--- src/rtl/id_stage_rf.sv ---
// id_stage_rf: MIPS decode stage with bypassed register file, valid/ready handshake and load-use interlock
module id_stage_rf #(
    parameter int DATA_W = 32,
    parameter int NREGS  = 32
) (
    input  logic              clk,
    input  logic              rst,
    input  logic              in_valid,
    output logic              in_ready,
    input  logic [31:0]       in_instr,
    input  logic              wb_en,
    input  logic [4:0]        wb_addr,
    input  logic [DATA_W-1:0] wb_data,
    output logic              out_valid,
    input  logic              out_ready,
    output logic [31:0]       out_instr,
    output logic [DATA_W-1:0] out_rd1,
    output logic [DATA_W-1:0] out_rd2,
    output logic [DATA_W-1:0] out_imm,
    output logic              out_jump,
    output logic              out_illegal
);
    localparam int AW = $clog2(NREGS);
    // index bits that must be zero for an implemented register
    localparam logic [4:0] HI = 5'(~(NREGS - 1));
    localparam logic [5:0] OP_R = 6'b000000, OP_LW = 6'b100011, OP_SW = 6'b101011;
    localparam logic [5:0] OP_BNE = 6'b000101, OP_ADDI = 6'b001000, OP_J = 6'b000010;

    logic [DATA_W-1:0] regs [NREGS];
    logic [5:0]        op;
    logic [4:0]        rs, rt, lw_rt;
    logic              is_r, is_lw, is_sw, is_bne, is_addi, is_j, illegal;
    logic              hazard, advance, wb_ok;
    logic [DATA_W-1:0] rd1, rd2, imm;

    function automatic logic [DATA_W-1:0] rd(input logic [4:0] a);
        return (a == 5'd0 || (a & HI) != 5'd0) ? '0 :
               (wb_en && wb_addr == a) ? wb_data : regs[a[AW-1:0]];
    endfunction

    always_comb begin
        op      = in_instr[31:26];
        rs      = in_instr[25:21];
        rt      = in_instr[20:16];
        lw_rt   = out_instr[20:16];
        is_r    = op == OP_R;
        is_lw   = op == OP_LW;
        is_sw   = op == OP_SW;
        is_bne  = op == OP_BNE;
        is_addi = op == OP_ADDI;
        is_j    = op == OP_J;
        illegal = !(is_r || is_lw || is_sw || is_bne || is_addi || is_j);
        hazard  = out_valid && out_instr[31:26] == OP_LW && lw_rt != 5'd0 && in_valid &&
                  (lw_rt == rs || ((is_r || is_sw || is_bne) && lw_rt == rt));
        advance = !out_valid || out_ready;
        in_ready = advance && !hazard;
        wb_ok   = wb_en && wb_addr != 5'd0 && (wb_addr & HI) == 5'd0;
        rd1     = (is_j || illegal) ? '0 : rd(rs);
        rd2     = (is_j || illegal) ? '0 : rd(rt);
        imm     = is_bne ? {{(DATA_W-18){in_instr[15]}}, in_instr[15:0], 2'b00} :
                  (is_lw || is_sw || is_addi) ? {{(DATA_W-16){in_instr[15]}}, in_instr[15:0]} :
                  is_j ? {{(DATA_W-28){1'b0}}, in_instr[25:0], 2'b00} : '0;
    end

    always_ff @(posedge clk or negedge rst) begin
        if (!rst) begin
            out_valid   <= 1'b0;
            out_instr   <= '0;
            out_rd1     <= '0;
            out_rd2     <= '0;
            out_imm     <= '0;
            out_jump    <= 1'b0;
            out_illegal <= 1'b0;
        end else if (advance) begin
            out_valid <= in_valid;
            if (in_valid) begin
                out_instr   <= hazard ? '0 : in_instr;
                out_rd1     <= hazard ? '0 : rd1;
                out_rd2     <= hazard ? '0 : rd2;
                out_imm     <= hazard ? '0 : imm;
                out_jump    <= !hazard && is_j;
                out_illegal <= !hazard && illegal;
            end
        end
    end

    always_ff @(posedge clk or negedge rst) begin
        if (!rst) begin
            for (int i = 0; i < NREGS; i++) regs[i] <= '0;
        end else if (wb_ok) begin
            regs[wb_addr[AW-1:0]] <= wb_data;
        end
    end
endmodule

--- config.mk ---
export PLATFORM = ihp-sg13g2
export DESIGN_NAME = id_stage_rf
export DESIGN_NICKNAME = d
export VERILOG_FILES = /design/src/rtl/id_stage_rf.sv
export SDC_FILE = /design/constraint.sdc
export NUM_CORES = 2
export LEC_CHECK = 0
export BUFFER_PORTS_ARGS = -buffer_cell sg13g2_buf_4
export CAP_MARGIN = 20
export CORE_MARGIN = 20
export CORE_UTILIZATION = 56
export CTS_CLUSTER_DIAMETER = 60
export DETAILED_ROUTE_END_ITERATION = 12
export PLACE_DENSITY = 0.75
export SLEW_MARGIN = 25
export SYNTH_ARGS = -nofsm -noshare
export SYNTH_HDL_FRONTEND = slang
export SYNTH_SLANG_ARGS = --single-unit
--- constraint.sdc ---
create_clock -name clk -period 1.35 [get_ports clk]
set_input_delay 0.0675 -clock clk [delete_from_list [all_inputs] [get_ports clk]]
set_output_delay 0.0675 -clock clk [all_outputs]
set_load 0.01 [all_outputs]
==> summary.md <==
| Metric | Value |
|---|---|
| Status | `finished with violations` |
| Failing checks | `fanout limit, setup timing` |
| Top Ports | `206` |
| Pins over their slew limit | `0` |
| Max-fanout violation count | `1` |
| Final Hold Viols | `0` |
| Worst-Margin Slew | `0.354 ns` |
| Slew HR | `0.859` |
| Worst Hold Launch | `in_instr[27]` |
| Setup crit end kind | `primary output` |
| Worst R2R End | `out_instr[14]` |
| Nets | `6131` |
| 1st-iter DRT viols | `3856` |
| CP max stage cell | `dfrbpq_2` |
| Post-synth cell types | `38` |
| Pwr Density | `755 mW/mm²` |
| Fmax | `623 MHz` |
| CTS Buffer Depth | `4` |
| Metal3 wire len | `132 mm` |
| HPWL Detailed | `217 mm` |
| Fin area | `0.137 mm²` |
| RSZ-0062 raised after global routing | `true` |
| Drt wl/cell | `47.9 µm` |
| Total gr overflow | `0` |
| Wire length on Metal2 | `139 mm` |
| Vias/cell | `7.74` |
| Clk Latency, worst-skew pair | `0.42 ns` |
| N_taps | `0` |
| Vias in the first global route | `47000` |
| WHS | `0.102 ns` |
| Leak pwr | `5130 nW` |
| Crit path max fanout | `5` |
| Data required, critical path | `1.28 ns` |
| Final Setup Violations | `98` |
| Root buf cell | `buf_16` |
| CTS tree | `done` |
| Min-Delay Endpoint | `out_jump` |
| CP cell instances | `xor2_1, nor4_2, nand3b_1, o21ai_1, and2_2, buf_8, buf_8, nor2b_2, buf_4` |
| Tmin final | `1.61 ns` |
| Initial Util | `0.565` |
| Busiest grt layer | `Metal2` |
| Final worst setup slack | `-0.256 ns` |
| Drt total wl | `293 mm` |
| Critical Path AT | `1.54 ns` |
| Worst min path class | `in2reg` |
| Global Route Metal4 Usage | `0.0144` |
| Num CTS Buffers | `201` |
| Share of cells above drive strength 1 | `0.196` |
| Max capacitance violation total | `0` |
| Chip Height | `485 µm` |
| Cells after Synth | `4872` |
| Diode count | `0` |
| Register bit total from synthesis | `1120` |
| Number of port buffers | `205` |
| CP Launch Type | `flop` |
| R2R setup slack | `-0.18 ns` |
| Setup CP Type | `reg2out` |
| First-pass DRT Iterations | `7` |
| Total global routing track utilization | `0.155` |
| Die width | `485 µm` |
| Syn Std Cell Area | `0.111 mm²` |
| Core area | `0.197 mm²` |
| Wire length on Metal4 | `20.8 mm` |
| Synthesized Nets | `4946` |
| Worst flop-to-flop path startpoint | `out_instr[16]` |
| Final core utilization | `0.698` |
| Grt Metal2 use | `0.366` |
| RePlAce Congestion | `0.545` |
| Critical path's largest stage delay | `0.21 ns` |
| Global-route wire length before repair | `414 mm` |
| Tcrit/Tclk final | `1.19` |
| Mean Syn Cell Area | `22.8 µm²` |
| Layout area overhead | `23.6%` |
| Reg clk slew, reported paths | `0.02 ns` |
| Core Rows | `117` |
| H-Tree Depth | `5` |
| Post-route DRC violation count | `0` |
| GR Metal3 Demand/Resource | `0.251` |
| Largest net degree at the start of global routing | `17` |
| Vias after detailed routing | `47200` |
| R2R cell count | `9` |
| Worst vdd ir | `14.4 mV` |
| Most used cell, CP | `buf_8` |
| Post-synthesis sequential area ratio | `0.494` |
| Area post-placement | `0.126 mm²` |
| Post-route ant nets | `0` |
| Clock Skew | `0.00979 ns` |
| Num Clock Sinks | `1120` |
| Initial antenna violation count | `0` |
| Hold path depth | `6` |
| Die Area | `0.236 mm²` |
| Yosys warns | `1` |
| TNS Setup | `-7.29 ns` |
## per-stage QoR
stage	power, mW	setup slack (ns)	std cells
after CTS	103	-0.325	6102
after global placement	68.1	-0.226	5770
after global routing	106	-0.426	6106
final	104	-0.256	6106
after detailed placement	68.6	-0.262	5777
after floorplan	63.7	0.0116	4872
## cells by family (layout without fill, tap and decap cells)
logic type | Yosys count | count (layout) | synth area share
flops | 1120 | 1120 | 0.494
compound gates | 520 | 520 | 0.0482
simple gates | 913 | 913 | 0.0686
mux | 1656 | 1656 | 0.329
buf+inv | 643 | 1877 | 0.0583
xor+xnor | 20 | 20 | 0.00261
## flip-flops by register name (all words and copies together), names as in the netlist
| signal | count |
|---|---|
| out_jump | 1 |
| out_illegal | 1 |
| out_rd1 | 32 |
| out_rd2 | 32 |
| out_imm | 29 |
| out_instr | 32 |
| regs | 992 |
| out_valid | 1 |
## final cells by class
type                    instances  area [µm²]
inverters                      60         330
fillers                      7695       59500
repair buffers               1565       22300
clock buffers                 223        9850
flip-flops and latches       1120       54900
clock inverters                29         194
multi-input cells            3109       49800
## worst max-delay path, delay by kind of cell, from the launching register on
| kind | cells | cell delay, ns |
|---|---|---|
| AOI/OAI and AO/OA | 1 | 0.13 |
| xor gates and xnor gates | 1 | 0.12 |
| buffers and inverters | 3 | 0.23 |
| DFF | 1 | 0.21 |
| and+or+nand+nor | 4 | 0.42 |
## cell usage after synthesis (all sizes together)
library cell  count  share of area
a21o             25         0.0029
a21oi            66         0.0054
a221oi           74         0.0097
a22oi            78         0.0076
and2             20         0.0016
and3              9         0.0010
and4              3        0.00039
buf             583          0.055
dfrbpq         1120           0.49
inv              60         0.0030
mux2           1332           0.22
mux4            324           0.11
nand2           291          0.019
nand2b           43         0.0035
nand3            48         0.0039
nand3b            4        0.00046
nand4             5        0.00049
nor2            267          0.017
nor2b            65         0.0053
nor3             33         0.0028
nor4            111          0.011
o21ai           277          0.023
or2              10        0.00082
or3               2        0.00023
or4               2        0.00026
xnor2             3        0.00039
xor2             17         0.0022
## per-layer routing
layer,share of wire,up-vias
Metal1,-,21600
Metal2,0.48,23300
Metal3,0.45,2362
Metal4,0.071,60
Metal5,0.0023,-
## worst max path at each step
stage | to | start | slack [ns]
after global routing | in_ready | out_instr[16] | -0.43
after CTS | in_ready | out_instr[17] | -0.33
after global placement | out_rd2[6] | in_instr[17] | -0.23
after detailed placement | out_rd2[11] | in_instr[16] | -0.26
after floorplan | out_instr[11] | out_instr[18] | 0.01
final | in_ready | out_instr[16] | -0.26
## power breakdown
| group | internal (mW) | switching, mW |
|---|---|---|
| logic | 8.01 | 5.17 |
| clock network | 23.5 | 11.1 |
| registers | 52.6 | 3.26 |
| total | 84.1 | 19.6 |
## what timing repair did
action                                  in CTS  in global routing
hold endpoints to repair                   613                  0
resized for setup                           24                 26
setup buffers                               11                  9
endpoints found under the setup margin      49                122
hold buffers                                63                  0
pin swaps                                   18                 59
## cells in the final DEF (no fill, tap or decap), types with 3 or more instances in the layout
| cell | instances |
|---|---|
| dlygate4sd3_1 | 62 |
| inv_4 | 3 |
| and2_1 | 19 |
| and3_1 | 8 |
| a21oi_1 | 65 |
| nor2_1 | 265 |
| a221oi_1 | 74 |
| xnor2_1 | 3 |
| nand2b_1 | 42 |
| inv_2 | 13 |
| dfrbpq_1 | 1116 |
| mux4_1 | 324 |
| dfrbpq_2 | 4 |
| buf_1 | 565 |
| nand3b_1 | 4 |
| buf_4 | 321 |
| a21o_1 | 25 |
| buf_16 | 287 |
| nor4_2 | 4 |
| buf_2 | 255 |
| a22oi_1 | 78 |
| buf_8 | 297 |
| nand3_1 | 48 |
| mux2_1 | 1332 |
| nor2b_1 | 64 |
| nor3_1 | 31 |
| and4_1 | 3 |
| nor4_1 | 107 |
| nand4_1 | 5 |
| o21ai_1 | 277 |
| xor2_1 | 17 |
| nand2_1 | 289 |
| or2_1 | 10 |
| inv_1 | 73 |
Power figures use the tool's default switching activity.
